## config.mk

```make
export PLATFORM = asap7
export DESIGN_NAME = fifo_uart_tx
export DESIGN_NICKNAME = d
export VERILOG_FILES = /design/src/rtl/fifo_uart_tx.sv
export SDC_FILE = /design/constraint.sdc
export NUM_CORES = 1
export LEC_CHECK = 0
export BUFFER_PORTS_ARGS = -buffer_cell BUFx2_ASAP7_75t_R
export CAP_MARGIN = 20
export CELL_PAD_IN_SITES_DETAIL_PLACEMENT = 1
export CELL_PAD_IN_SITES_GLOBAL_PLACEMENT = 1
export CORE_MARGIN = 1
export CORE_UTILIZATION = 40
export CORNER = BC
export DETAILED_ROUTE_END_ITERATION = 10
export PLACE_DENSITY_LB_ADDON = 0.3
export SKIP_LAST_GASP = 1
export SYNTH_ARGS = -nofsm -noshare
export SYNTH_HDL_FRONTEND = slang
export SYNTH_SLANG_ARGS = --single-unit
```

## constraint.sdc

```tcl
# times in ps, capacitances in fF
create_clock -name i_clock -period 480 [get_ports i_clock]
set_input_delay 0 -clock i_clock [delete_from_list [all_inputs] [get_ports i_clock]]
set_output_delay 0 -clock i_clock [all_outputs]
set_load 0.5 [all_outputs]
```

## src/rtl/fifo_uart_tx.sv

```systemverilog
`timescale 1ns/1ps
// fifo_uart_tx: pops bytes from a byte FIFO and sends them LSB-first as UART frames, new frames gated by CTS.
// Optional feature macro UART_TX_PARITY_EN appends an even-parity bit (8E1); left undefined the framing is 8N1.
module fifo_uart_tx #(
  parameter int c_CLKSPERBIT = 104,
  parameter int c_DATAWIDTH  = 8
) (
  input  logic                   i_clock,
  input  logic                   i_resetn,
  input  logic [c_DATAWIDTH-1:0] i_fifo_data,
  input  logic                   i_fifo_empty,
  output logic                   o_fifo_readen,
  input  logic                   i_ctsn,
  output logic                   o_tx,
  output logic                   o_busy
);

  localparam int BAUD_W = (c_CLKSPERBIT > 1) ? $clog2(c_CLKSPERBIT) : 1;
  localparam int BIT_W  = (c_DATAWIDTH > 1) ? $clog2(c_DATAWIDTH) : 1;
  localparam logic [BAUD_W-1:0] BAUD_LAST = BAUD_W'(c_CLKSPERBIT - 1);
  localparam logic [BIT_W-1:0]  BIT_LAST  = BIT_W'(c_DATAWIDTH - 1);

  typedef enum logic [2:0] {
    ST_IDLE,
    ST_POP,
    ST_START,
    ST_DATA,
`ifdef UART_TX_PARITY_EN
    ST_PARITY,
`endif
    ST_STOP
  } state_t;

  state_t                   state_reg, state_next;
  logic [BAUD_W-1:0]        baud_reg, baud_next;
  logic [BIT_W-1:0]         bit_reg, bit_next;
  logic [c_DATAWIDTH-1:0]   shift_reg, shift_next;
  logic [c_DATAWIDTH-1:0]   shift_shr;
  logic                     tx_reg, tx_next;
  logic                     busy_reg, busy_next;
  logic [1:0]               rst_sync_reg;
  logic                     rst_n_int;
  logic                     pop_go;
  logic                     bit_end;

  // Assert follows i_resetn at once; release is delayed two clocks so the FSM leaves reset cleanly.
  always_ff @(posedge i_clock or negedge i_resetn) begin
    if (!i_resetn) begin
      rst_sync_reg <= 2'b00;
    end else begin
      rst_sync_reg <= {rst_sync_reg[0], 1'b1};
    end
  end

  assign rst_n_int = rst_sync_reg[1];

`ifdef UART_TX_PARITY_EN
  logic [c_DATAWIDTH:0] par_chain;
  logic                 parity_reg, parity_next;
  genvar gi;

  assign par_chain[0] = 1'b0;
  generate
    for (gi = 0; gi < c_DATAWIDTH; gi++) begin : g_par
      assign par_chain[gi+1] = par_chain[gi] ^ i_fifo_data[gi];
    end
  endgenerate
`endif

  // The pop is decided combinationally so the FIFO sees it on the same edge that captures the byte.
  assign pop_go        = (state_reg == ST_IDLE) && rst_n_int && !i_fifo_empty && !i_ctsn;
  assign o_fifo_readen = pop_go;
  assign bit_end       = (baud_reg == BAUD_LAST);
  assign shift_shr     = shift_reg >> 1;

  always_comb begin
    state_next = state_reg;
    baud_next  = baud_reg;
    bit_next   = bit_reg;
    shift_next = shift_reg;
    tx_next    = tx_reg;
`ifdef UART_TX_PARITY_EN
    parity_next = parity_reg;
`endif
    case (state_reg)
      ST_IDLE: begin
        tx_next   = 1'b1;
        baud_next = '0;
        bit_next  = '0;
        if (pop_go) begin
          shift_next = i_fifo_data;
`ifdef UART_TX_PARITY_EN
          parity_next = par_chain[c_DATAWIDTH];
`endif
          state_next = ST_POP;
        end
      end
      ST_POP: begin
        // Line drops to the start level on the same edge that enters START.
        baud_next  = '0;
        tx_next    = 1'b0;
        state_next = ST_START;
      end
      ST_START: begin
        if (bit_end) begin
          baud_next  = '0;
          bit_next   = '0;
          tx_next    = shift_reg[0];
          state_next = ST_DATA;
        end else begin
          baud_next = baud_reg + BAUD_W'(1);
        end
      end
      ST_DATA: begin
        if (bit_end) begin
          baud_next = '0;
          if (bit_reg == BIT_LAST) begin
            bit_next = '0;
`ifdef UART_TX_PARITY_EN
            tx_next    = parity_reg;
            state_next = ST_PARITY;
`else
            tx_next    = 1'b1;
            state_next = ST_STOP;
`endif
          end else begin
            bit_next   = bit_reg + BIT_W'(1);
            shift_next = shift_shr;
            tx_next    = shift_shr[0];
          end
        end else begin
          baud_next = baud_reg + BAUD_W'(1);
        end
      end
`ifdef UART_TX_PARITY_EN
      ST_PARITY: begin
        if (bit_end) begin
          baud_next  = '0;
          tx_next    = 1'b1;
          state_next = ST_STOP;
        end else begin
          baud_next = baud_reg + BAUD_W'(1);
        end
      end
`endif
      ST_STOP: begin
        tx_next = 1'b1;
        if (bit_end) begin
          baud_next  = '0;
          state_next = ST_IDLE;
        end else begin
          baud_next = baud_reg + BAUD_W'(1);
        end
      end
      default: begin
        tx_next    = 1'b1;
        baud_next  = '0;
        bit_next   = '0;
        state_next = ST_IDLE;
      end
    endcase
    busy_next = (state_next != ST_IDLE);
  end

  always_ff @(posedge i_clock or negedge rst_n_int) begin
    if (!rst_n_int) begin
      state_reg <= ST_IDLE;
      baud_reg  <= '0;
      bit_reg   <= '0;
      shift_reg <= '0;
      tx_reg    <= 1'b1;
      busy_reg  <= 1'b0;
`ifdef UART_TX_PARITY_EN
      parity_reg <= 1'b0;
`endif
    end else begin
      state_reg <= state_next;
      baud_reg  <= baud_next;
      bit_reg   <= bit_next;
      shift_reg <= shift_next;
      tx_reg    <= tx_next;
      busy_reg  <= busy_next;
`ifdef UART_TX_PARITY_EN
      parity_reg <= parity_next;
`endif
    end
  end

  assign o_tx   = tx_reg;
  assign o_busy = busy_reg;

endmodule
```

==> flow_results.org, run 1 <==
** Synthesis
- Yosys top cell area share :: 0.4549
- Synth Instances :: 148
- Yosys attributes the largest share of cell area to DFFASRHQNx1_ASAP7_75t_R 45%, OA21x2_ASAP7_75t_R 5.4%, OR4x1_ASAP7_75t_R 5.4%.
- Synthesis instantiated 28 different standard cells from the library.
- Average size of a mapped cell :: 0.1408 sq um
- For this run, the register share of the synthesized area comes to 0.4549.
- Synthesized area :: 20.84 sq um
- For this run, the number of Yosys warnings is 1.
- Ys async rst share :: 1.000
- Most used flip-flop cell after synthesis :: DFFASRHQNx1_ASAP7_75t_R
- Count leader, synth :: DFFASRHQNx1_ASAP7_75t_R
- Number of register bits inferred by synthesis :: 25
- Ranked by instance count, the synthesized netlist is headed by 25 x DFFASRHQNx1_ASAP7_75t_R, 22 x INVx1_ASAP7_75t_R, 11 x OA21x2_ASAP7_75t_R, 11 x OR4x1_ASAP7_75t_R, 10 x AND3x1_ASAP7_75t_R.
- Of all cell types, the one taking the most synthesized area is DFFASRHQNx1_ASAP7_75t_R.

** STA
- For the final routed database, the setup TNS stands at 0 ps.
- Worst Hold Slack :: 1.797 ps
- Headroom to the max-slew limit :: 0.5581
- Slew Viols, Final :: 0
- Achievable frequency :: 4.141 GHz
- The number of hold violations in the final report came to 0.
- Dividing the final minimum period by the clock period gives 0.5031.
- Fin crit period :: 241.5 ps
- Worst Max-Slew Pin Slew :: 141.4 ps
- Final critical-path setup slack :: 238.5 ps
- Unrepaired setup endpoints after global routing :: false
- Worst clock skew :: 3.831 ps
- Setup violations remaining at the end of the flow were counted as 0.

** Die
- Die boundary height :: 9.217 um
- The floorplan has 26 rows.
- Area of the core :: 50.42 sq um
- Die Area :: 84.95 sq um
- I/O pin total :: 15
- Initial Util :: 0.4132
- Die span in x :: 9.217 um

** Worst setup path
- Critical Path End Type :: output port
- Along the worst path, the maximum fanout reaches 15.
- At the worst endpoint, the arrival time is 241 ps.
- For the worst setup path, the data required time is 480 ps.
- Crit Path Class :: reg -> out
- Cell depth of the worst flop-to-flop path :: 4
- Startpoint types :: flop

** Power and ir drop
- Clk pwr share :: 0.123
- Summed over all nets, the switching power comes to 0.1063 mW.
- Overall power consumption after layout is estimated at 0.2952 mW.
- Max IR drop VDD :: 2.092 mV
- Design internal power :: 0.1889 mW
- Of the total power, registers draw 0.461.
- Leakage power figure :: 11.94 nW
- Of the total power, combinational logic draws 0.415.
- Switching Fraction :: 0.3600
- Power spread over the standard cell area amounts to 11620 nW/um^2.

** Cells and area
- Excluding fillers, the count of instances in the completed layout stands at 254.
- The register with the most flip-flops in the layout has 8 of them.
- After the last flow step, the layout net total stands at 215.
- Number of antenna repair diodes :: 0
- In the final layout, the share of cells above drive strength 1 is 0.3416.
- Relative to the synthesized area, the layout overhead comes to 21.90%.

** Clock tree
- For this design, the CTS-stage hold fixing added 21 buffers.
- CTS Buf Count :: 3
- CTS tree :: done
- Count of H-tree levels built during CTS :: 1
- Setup fix buffers added after clock tree synthesis :: 0
- For the worst-skew pair, the clock arrives at the later sink with an insertion delay of 38 ps.
- The clock passes through at most 2 buffers.
- Clock tree synthesis selected as its root buffer the cell BUFx2_ASAP7_75t_R.
- Clock-pin slew was measured on the worst setup and hold paths at 35 ps.
- Post_cts resized :: 0
- Clock tree synthesis found a total of 25 sinks.

** Placement
- Post-detailed-placement half-perimeter wirelength :: 282.5 um
- Setup slack after placement :: 242.9 ps
- Number of buffer cells added on primary ports :: 14
- Inst Count DP :: 229
- Gp weighted congestion :: 0.5321

** Flow run
- Across the run, the number of max-cap violations was 0.

** Drt
- DRC violation count after routing :: 0
- After detailed routing, the total wire length is 408 um.
- Total via count in the routed design :: 1539
- Post-DRT Antenna Nets :: 0
- First DRT Iteration DRCs :: 33
- Dividing the detail-routed via count by the number of cells gives 6.059.
- Average detailed-routed wire length per instance :: 1.606 um
- The first TritonRoute pass finished after 3 iterations.

** Worst hold path
- Counting instances, the worst hold path has a depth of 6.
- The worst hold path belongs to the class in -> reg.

** GRT
- GR Util All Layers :: 0.06140
- Entering global routing, the biggest net connects 24 pins.
- Vias in the first global route :: 1470
- The first global-routing pass estimated 685 um of wire.
- The total overflow left after global routing is 0.

** Status
- The run finished with clean final reports.
[metal layers]
layer | wire length [um] | GRT usage | up-vias | part of all wire
M1 | - | - | 599 | -
M2 | 164 | 0.1363 | 889 | 0.40
M3 | 216 | 0.1288 | 45 | 0.53
M4 | 20 | 0.01807 | 6 | 0.049
M5 | 7 | 0.01341 | 0 | 0.017
M6 | 0 | 0 | 0 | 0
M7 | 0 | 0 | - | 0
[cell usage in the layout (no fill, tap or decap), types with 2 or more instances in the layout]
cell type,netlist,routed
INVx1_ASAP7_75t_R,22,22
OR4x1_ASAP7_75t_R,11,11
OA211x2_ASAP7_75t_R,7,7
AND4x1_ASAP7_75t_R,3,3
OA21x2_ASAP7_75t_R,11,11
NOR3x1_ASAP7_75t_R,2,2
XOR2x2_ASAP7_75t_R,2,2
XNOR2x2_ASAP7_75t_R,2,2
OR5x1_ASAP7_75t_R,2,2
AND2x2_ASAP7_75t_R,5,5
AO21x1_ASAP7_75t_R,8,8
DFFASRHQNx1_ASAP7_75t_R,25,25
TIEHIx1_ASAP7_75t_R,1,26
OAI21x1_ASAP7_75t_R,4,4
OR3x1_ASAP7_75t_R,5,5
BUFx2_ASAP7_75t_R,6,38
OR2x2_ASAP7_75t_R,2,2
AOI21x1_ASAP7_75t_R,9,9
AND3x1_ASAP7_75t_R,10,10
[power by group through the flow]
stage / combinational, mW / clock, mW / sequential, mW
2_1_floorplan: 0.119 / 0 / 0.128
3_3_place_gp: 0.117 / 0 / 0.137
3_5_place_dp: 0.118 / 0 / 0.138
4_1_cts: 0.122 / 0.0369 / 0.136
5_1_grt: 0.128 / 0.0382 / 0.138
6_report: 0.123 / 0.0364 / 0.136
[cells by family (layout without fill, tap and decap cells)]
| group | Yosys count | in the layout | synth area share |
|---|---|---|---|
| other | 1 | 26 | 0.002099 |
| flip-flops | 25 | 25 | 0.4549 |
| XOR/XNOR | 4 | 4 | 0.03079 |
| AO/OA/AOI/OAI | 42 | 42 | 0.2183 |
| AND/OR/NAND/NOR | 43 | 43 | 0.2015 |
| buffers and inverters | 33 | 62 | 0.09237 |
[worst paths after layout]
| check | slack, ps | start | to |
|---|---|---|---|
| max in group asynchronous | 359 | rst_sync_reg[1]$_DFF_PN0_ | o_tx$_DFFE_PN1P_ |
| min in group asynchronous | 5 | i_resetn | rst_sync_reg[0]$_DFF_PN0_ |
| worst min-delay path | 2 | i_fifo_data[7] | shift_reg[7]$_DFFE_PN0P_ |
| worst max register to register | 239 | baud_reg[0]$_DFF_PN0_ | shift_reg[4]$_DFFE_PN0P_ |
| worst min register to register | 32 | rst_sync_reg[0]$_DFF_PN0_ | rst_sync_reg[1]$_DFF_PN0_ |
| worst max-delay path | 239 | state_reg[1]$_DFF_PN0_ | o_fifo_readen |
[area by class of cell]
class,count,area (sq um)
clock buffer,3,0.2187
multi-input combinational,89,9.390
sequential,25,9.477
tap,52,1.516
timing repair buffer,35,2.552
clock inverter,1,0.08748
tie,26,1.137
inverter,23,1.021
fill,360,25.02
[stage by stage]
| stage | cell area [sq um] | util |
|---|---|---|
| floorplan | 21.93 | - |
| detailed placement | 23.56 | 0.4673 |
| finish | 25.40 | 0.5038 |
| CTS | 25.40 | 0.5038 |
| global route | 25.40 | 0.5038 |
| global placement | 23.56 | 0.4673 |
[critical path: stages (launching register included)]
cell and delay, ps:
DFFASRHQNx1_ASAP7_75t_R 79, NAND2x1_ASAP7_75t_R 28, OR5x1_ASAP7_75t_R 56, INVx1_ASAP7_75t_R 21
BUFx2_ASAP7_75t_R 17
Note: power is estimated with default switching activity, not from simulation.
==> run 2, diff against run 1 <==
==> constraint.sdc (replaced) <==
# times in ps, capacitances in fF
create_clock -name i_clock -period 250 [get_ports i_clock]
set_input_delay 0 -clock i_clock [delete_from_list [all_inputs] [get_ports i_clock]]
set_output_delay 0 -clock i_clock [all_outputs]
set_load 0.5 [all_outputs]
==> flow_results.org, run 2 (synthesis results as in run 1) <==
** Clock tree
- The clock passes through at most 2 buffers.
- TritonCTS built the clock tree.
- Root buffer cell :: BUFx2_ASAP7_75t_R
- CTS Buf Count :: 3
- Count of H-tree levels built during CTS :: 1
- Setup fix buffers added after clock tree synthesis :: 0
- Clock-pin slew was measured on the worst setup and hold paths at 31 ps.
- Clock latency on the worst-skew pair, taken at its later pin, is 38 ps.
- The clock drives 25 sinks.

** Die
- The die covers 84.95 sq um.
- The initialized floorplan defines 26 standard-cell rows.
- Die boundary height :: 9.217 um
- From left edge to right edge, the die measures 9.217 um.
- The initial utilization of the core area, before any placement, comes to 0.4132.
- I/O pin total :: 15
- Area of the core :: 50.42 sq um

** Cells and area
- Share of layout cells above drive strength 1 :: 0.3667
- The register with the most flip-flops in the layout has 8 of them.
- The final layout contains 223 nets.
- In the final layout, the multi-input gates occupy 9.390 sq um.
- The top cell types in the final layout, fill and taps aside, are 38 x BUFx2_ASAP7_75t_R, 26 x TIEHIx1_ASAP7_75t_R, 25 x DFFASRHQNx1_ASAP7_75t_R, 22 x INVx1_ASAP7_75t_R.
- With fillers left out, the area of the finished cells amounts to 26.24 sq um.
- Compared with the post-synthesis result, the final layout area differs by 25.96%.
- Across the whole layout, storage elements account for 9.477 sq um.
- Counting the fill cells in the layout gives 361.
- 0 antenna diodes ended up in the layout.
- Leaving out fill and tap cells, the most frequent cell in the layout is BUFx2_ASAP7_75t_R.

** Drt
- Total via count in the routed design :: 1628
- DRC violation count after routing :: 0
- The detailed router finished its first iteration with 23 violations.
- Average detailed-routed wire length per instance :: 1.664 um
- Dividing the detail-routed via count by the number of cells gives 6.214.
- The detail route stage leaves a number of antenna-violating nets equal to 0.
- Detailed Routing Iterations Pass 1 :: 3
- The final layout contains routed wiring with a total length of 436 um.

** Worst setup path
- The worst setup path is of the reg -> out kind.
- STA classifies the critical path endpoint as an output port.
- At the worst endpoint, the required time is 250 ps.
- Standard cell with the maximum stage delay on the critical path :: DFFASRHQNx1_ASAP7_75t_R
- The critical path goes through NAND2x1 -> OR5x1 -> INVx1 -> BUFx2.
- For flop-to-flop paths, the worst setup slack is 34 ps.
- Data on the critical path arrives at its endpoint at 225 ps.
- Delay contributed by the slowest stage of the critical path :: 67 ps
- Largest driver fanout on the critical path :: 10
- The number of cells on the worst reg-to-reg path is 4.
- The worst setup path is launched from a flop.

** Status
- Run status :: complete, no violations

** Power and ir drop
- For this design the static power due to leakage is 12.91 nW.
- Switching Fraction :: 0.3397
- Max IR drop VDD :: 4.341 mV
- Clk pwr share :: 0.149
- Sequential power share :: 0.391
- P per Cell Area :: 23190 nW/um^2
- The share of total power dissipated in combinational logic is 0.460.
- Summed over all nets, the switching power comes to 0.2067 mW.
- Cell internal power was estimated by the tool at 0.4018 mW.

** GRT
- GR Util All Layers :: 0.06538
- Entering global routing, the biggest net connects 16 pins.
- Overflow left after global routing :: 0
- The via count of the first global-routing pass came to 1531.
- The first global-routing pass estimated 720 um of wire.

** STA
- Headroom to the max-slew limit :: 0.6944
- Setup TNS after final layout :: 0 ps
- Fin crit period :: 225.1 ps
- Achievable frequency :: 4.442 GHz
- The number of hold violations in the final report was 0.
- Number of endpoints failing setup at the final stage :: 0
- In the finished design, the share of the clock period the worst path needs comes to 0.9005.
- The final max-slew violation count is 0.
- Clock skew on the completed layout was measured at 4.041 ps.
- Worst Max-Slew Pin Slew :: 97.79 ps
- Setup repair after global routing left no endpoint under its margin.

** Placement
- Number of buffer cells added on primary ports :: 14
- Post-detailed-placement half-perimeter wirelength :: 309.2 um
- In this run the cell area measured after placement is 24.26 sq um.
- Gp weighted congestion :: 0.5239

** Worst hold path
- The worst hold path passes through 6 cells.
- The path class of the tightest hold or removal check is in -> reg.

** Flow run
- Number of max-capacitance violations reported :: 0
-- run 2: cell types whose count changed in the layout (fill, tap and decap cells not counted) --
| cell | delta |
|---|---|
| BUFx12_ASAP7_75t_R | +1 |
| BUFx3_ASAP7_75t_R | +8 |
| INVx4_ASAP7_75t_R | -1 |
-- run 2: critical path, delay by kind of cell, from the launching register on --
| kind | cells | cell delay [ps] |
|---|---|---|
| flip-flops | 1 | 67 |
| buffers and inverters | 2 | 38 |
| AND/OR/NAND/NOR | 2 | 82 |
-- run 2: final timing paths --
kind / start / end
worst max-delay path: state_reg[1]$_DFF_PN0_ / o_fifo_readen
worst min-delay path: i_fifo_data[7] / shift_reg[7]$_DFFE_PN0P_
worst max register to register: baud_reg[0]$_DFF_PN0_ / shift_reg[4]$_DFFE_PN0P_
worst min register to register: rst_sync_reg[0]$_DFF_PN0_ / rst_sync_reg[1]$_DFF_PN0_
max in group asynchronous: rst_sync_reg[1]$_DFF_PN0_ / shift_reg[2]$_DFFE_PN0P_
min in group asynchronous: i_resetn / rst_sync_reg[0]$_DFF_PN0_
-- run 2: stage by stage --
step                      std cells  power [mW]  setup WS (ps)  utilization  hold slack, ps
final                           262      0.6085          24.87       0.5205           3.544
after global routing            262      0.6277          15.36       0.5205           3.811
after CTS                       262      0.6087          24.36       0.5205           2.452
after detailed placement        237      0.5134          41.41       0.4812          -6.657
after global placement          237      0.5063          44.59       0.4812          -6.742
after floorplan                 173      0.4754          55.20            -          -16.90
-- run 2: per-layer routing --
metal | part of all wire | routed length [um] | up-vias | track usage
M1 | - | - | 615 | -
M2 | 0.39 | 172 | 924 | 0.1459
M3 | 0.51 | 222 | 79 | 0.1361
M4 | 0.073 | 32 | 10 | 0.01807
M5 | 0.021 | 9 | 0 | 0.01639
M6 | 0 | 0 | 0 | 0
M7 | 0 | 0 | - | 0
-- run 2: layout make-up --
class | instances | area share
Inverter | 23 | 0.03889
Timing Repair Buffer | 43 | 0.1239
Tap cell | 52 | 0.05778
Clock buffer | 4 | 0.01722
Tie cell | 26 | 0.04333
Sequential cell | 25 | 0.3611
Multi-Input combinational cell | 89 | 0.3578
-- run 2: power groups by stage --
stage                     Sequential [mW]  Combinational (mW)  Clock [mW]
final                               0.238               0.280      0.0908
after global routing                0.241               0.292      0.0945
after CTS                           0.238               0.279      0.0915
after detailed placement            0.243               0.271           0
after global placement              0.242               0.265           0
after floorplan                     0.246               0.229           0
-- run 2: timing repair --
action                                 CTS  global route
endpoints found under the hold margin   10             0
gates resized for setup                  0             0
hold buffers                            21             0
==> run 3, diff against run 2 <==
--- a/config.mk
+++ b/config.mk
@@ -9,7 +9,7 @@
 export CAP_MARGIN = 20
 export CELL_PAD_IN_SITES_DETAIL_PLACEMENT = 1
 export CELL_PAD_IN_SITES_GLOBAL_PLACEMENT = 1
-export CORE_MARGIN = 1
+export CORE_MARGIN = 2.5
 export CORE_UTILIZATION = 40
 export CORNER = BC
 export DETAILED_ROUTE_END_ITERATION = 10
==> flow_results.org, run 3 (synthesis results as in run 1) <==
** STA
- Number of endpoints failing setup at the final stage :: 0
- Final clock period utilization by the worst path :: 0.9447
- In the final timing run, aggregate negative setup slack is 0 ps.
- Headroom to the max-slew limit came out at 0.7340.
- Static timing analysis puts the maximum clock frequency at 4.234 GHz.
- Unrepaired setup endpoints after global routing :: false
- Slew Viols, Final :: 0
- Once routing completed, OpenROAD measured the worst setup slack at 13.82 ps.
- The number of hold violations in the final report is 0.
- Clock skew on the completed layout was measured at 3.544 ps.
- Fin crit period :: 236.2 ps
- For the pin with the worst max-slew slack, the measured transition is 85.11 ps.

** Placement
- Once placement completed, the tool counted placed cells totaling 233.
- In this run the cell area measured after placement is 24.03 sq um.
- Gp weighted congestion :: 0.5286
- Setup slack after placement :: 21.37 ps
- Number of buffer cells added on primary ports :: 14
- Post-detailed-placement half-perimeter wirelength :: 335.9 um

** Cells and area
- Most common cell after layout, fill and taps aside :: BUFx2_ASAP7_75t_R
- Relative to the synthesized area, the layout overhead comes to 24.84%.
- The finished cells cover 26.01 sq um.
- In the final layout, the share of cells above drive strength 1 is 0.3606.
- Final cell count without fillers :: 258
- Filler Cells Inserted :: 347
- After the last flow step, the layout net total stands at 221.
- Number of antenna repair diodes :: 0
- Max FFs per register :: 8
- Commonest cells after routing, fill and taps aside :: 38 x BUFx2_ASAP7_75t_R, 26 x TIEHIx1_ASAP7_75t_R, 25 x DFFASRHQNx1_ASAP7_75t_R, 22 x INVx1_ASAP7_75t_R

** Die
- The floorplan step defined a die boundary enclosing 149.3 sq um.
- Pin placement for this block handled 15 I/O pins.
- Total number of placement rows :: 25
- Measured along the y axis, the die boundary spans 12.22 um.
- Area of the core :: 48.11 sq um
- The die is 12.22 um wide.
- Initial Util :: 0.4330

** Worst setup path
- Across all register-to-register paths, the minimum setup slack is 14 ps.
- STA classifies the critical path startpoint as a flop.
- The worst register-to-register path begins at baud_reg[2]$_DFF_PN0_.
- On the worst path, the slowest cell contributes a delay of 67 ps.
- Together, buffers and inverters on the worst path number 0.
- The signal on the critical path passes through OR3x1 -> OR5x1 -> OAI21x1 -> AOI21x1.
- The worst setup path is of the reg -> reg kind.
- Top cell family by delay on the critical path :: simple AND/OR/NAND/NOR gates
- In this run the worst setup path begins at baud_reg[2]$_DFF_PN0_.
- Data required time at the worst endpoint :: 283 ps
- Largest driver fanout on the critical path :: 17
- Data arrives at the worst endpoint at 269 ps.
- Critical Path End Type :: flop
- Standard cell with the maximum stage delay on the critical path :: OR5x1_ASAP7_75t_R
- Cell depth of the worst flop-to-flop path :: 4
- The endpoint identified for the worst register-to-register timing path is shift_reg[2]$_DFFE_PN0P_.

** Clock tree
- In this run the clock root is driven by a BUFx2_ASAP7_75t_R.
- TritonCTS built the clock tree.
- CTS Buf Count :: 3
- Post_cts resized :: 0
- In this run the number of H-tree levels came out at 1.
- The longest clock path from root to sink contains 2 buffers.
- Clock latency on the worst-skew pair :: 38 ps
- Clock Sinks :: 25
- Register clock-pin slew on the reported worst setup and hold paths :: 33 ps

** Drt
- Dividing the detail-routed wire length by the instance count gives 1.891 um.
- After detailed routing, the number of remaining DRC violations is 0.
- Detailed Routing Iterations Pass 1 :: 2
- Total via count in the routed design :: 1626
- Wires add up to 488 um.
- First DRT Iteration DRCs :: 22
- Post-DRT Antenna Nets :: 0
- After detailed routing, the number of vias per cell comes to 6.302.

** Worst hold path
- The min-delay analysis places its worst path in the category in -> reg.
- The startpoint identified for the worst hold timing path is i_fifo_data[7].
- Worst Hold Depth :: 6
- The path with the worst hold slack has its endpoint at shift_reg[7]$_DFFE_PN0P_.

** GRT
- Overflow left after global routing :: 0
- The first global-routing pass estimated 787 um of wire.
- For this run, the total global-route usage over all layers was measured as 0.03999.
- Entering global routing, the biggest net connects 18 pins.
- Vias in the first global route :: 1634

** Power and ir drop
- Max IR drop VDD :: 4.225 mV
- Leakage power figure :: 12.69 nW
- P per Cell Area :: 23170 nW/um^2

** Flow run
- Number of max-capacitance violations reported :: 0

** Status
- The flow ran to the end, and the final reports show no timing, DRC or antenna violations.
-- run 3: how the worst max path moves through the flow --
stage,endpoint,cells past startpoint
final,shift_reg[2]$_DFFE_PN0P_,4
after global routing,shift_reg[2]$_DFFE_PN0P_,4
after CTS,shift_reg[2]$_DFFE_PN0P_,4
after detailed placement,shift_reg[2]$_DFFE_PN0P_,4
after global placement,shift_reg[4]$_DFFE_PN0P_,4
after floorplan,shift_reg[2]$_DFFE_PN0P_,6
-- run 3: routing by layer --
layer / vias to the layer above / track usage / wire length [um]
M7: - / 0 / 0
M6: 0 / 0 / 0
M5: 0 / 0.008410 / 9
M4: 11 / 0.01915 / 54
M3: 85 / 0.08694 / 258
M2: 919 / 0.07793 / 165
M1: 611 / - / -
-- run 3: area by class of cell --
cell class	instances	area, sq um	share of cell area
clock buffers	4	0.4520	0.01738
well taps	50	1.458	0.05605
repair buffers	41	3.076	0.1183
inverters	23	1.021	0.03924
flip-flops and latches	25	9.477	0.3644
tie cells	26	1.137	0.04372
multi-input cells	89	9.390	0.3610
-- run 3: where the power goes --
part | leakage [nW] | switching, mW | internal, mW
clock network | 0.359 | 0.0480 | 0.0437
logic | 9.43 | 0.120 | 0.150
registers | 2.90 | 0.0364 | 0.204
-- run 3: what timing repair did --
| item | CTS | global route |
|---|---|---|
| setup buffers | 0 | 0 |
| hold endpoints to repair | 10 | 0 |
| hold buffers | 21 | 0 |
| endpoints found under the setup margin | 0 | 0 |
-- run 3: worst min-delay path, cell delays in order --
cell and delay, ps:
BUFx2_ASAP7_75t_R 11, BUFx2_ASAP7_75t_R 12, BUFx2_ASAP7_75t_R 12, INVx1_ASAP7_75t_R 5, OR3x1_ASAP7_75t_R 11, OAI21x1_ASAP7_75t_R 5
-- run 3: stage by stage --
| step | util | hold WS (ps) | power, mW |
|---|---|---|---|
| 6_report | 0.5406 | 4.615 | 0.6026 |
| 4_1_cts | 0.5406 | 1.498 | 0.6028 |
| 5_1_grt | 0.5406 | 5.326 | 0.6235 |
| 3_5_place_dp | 0.4994 | -6.491 | 0.5078 |
| 3_3_place_gp | 0.4994 | -6.716 | 0.5011 |
| 2_1_floorplan | - | -16.90 | 0.4754 |
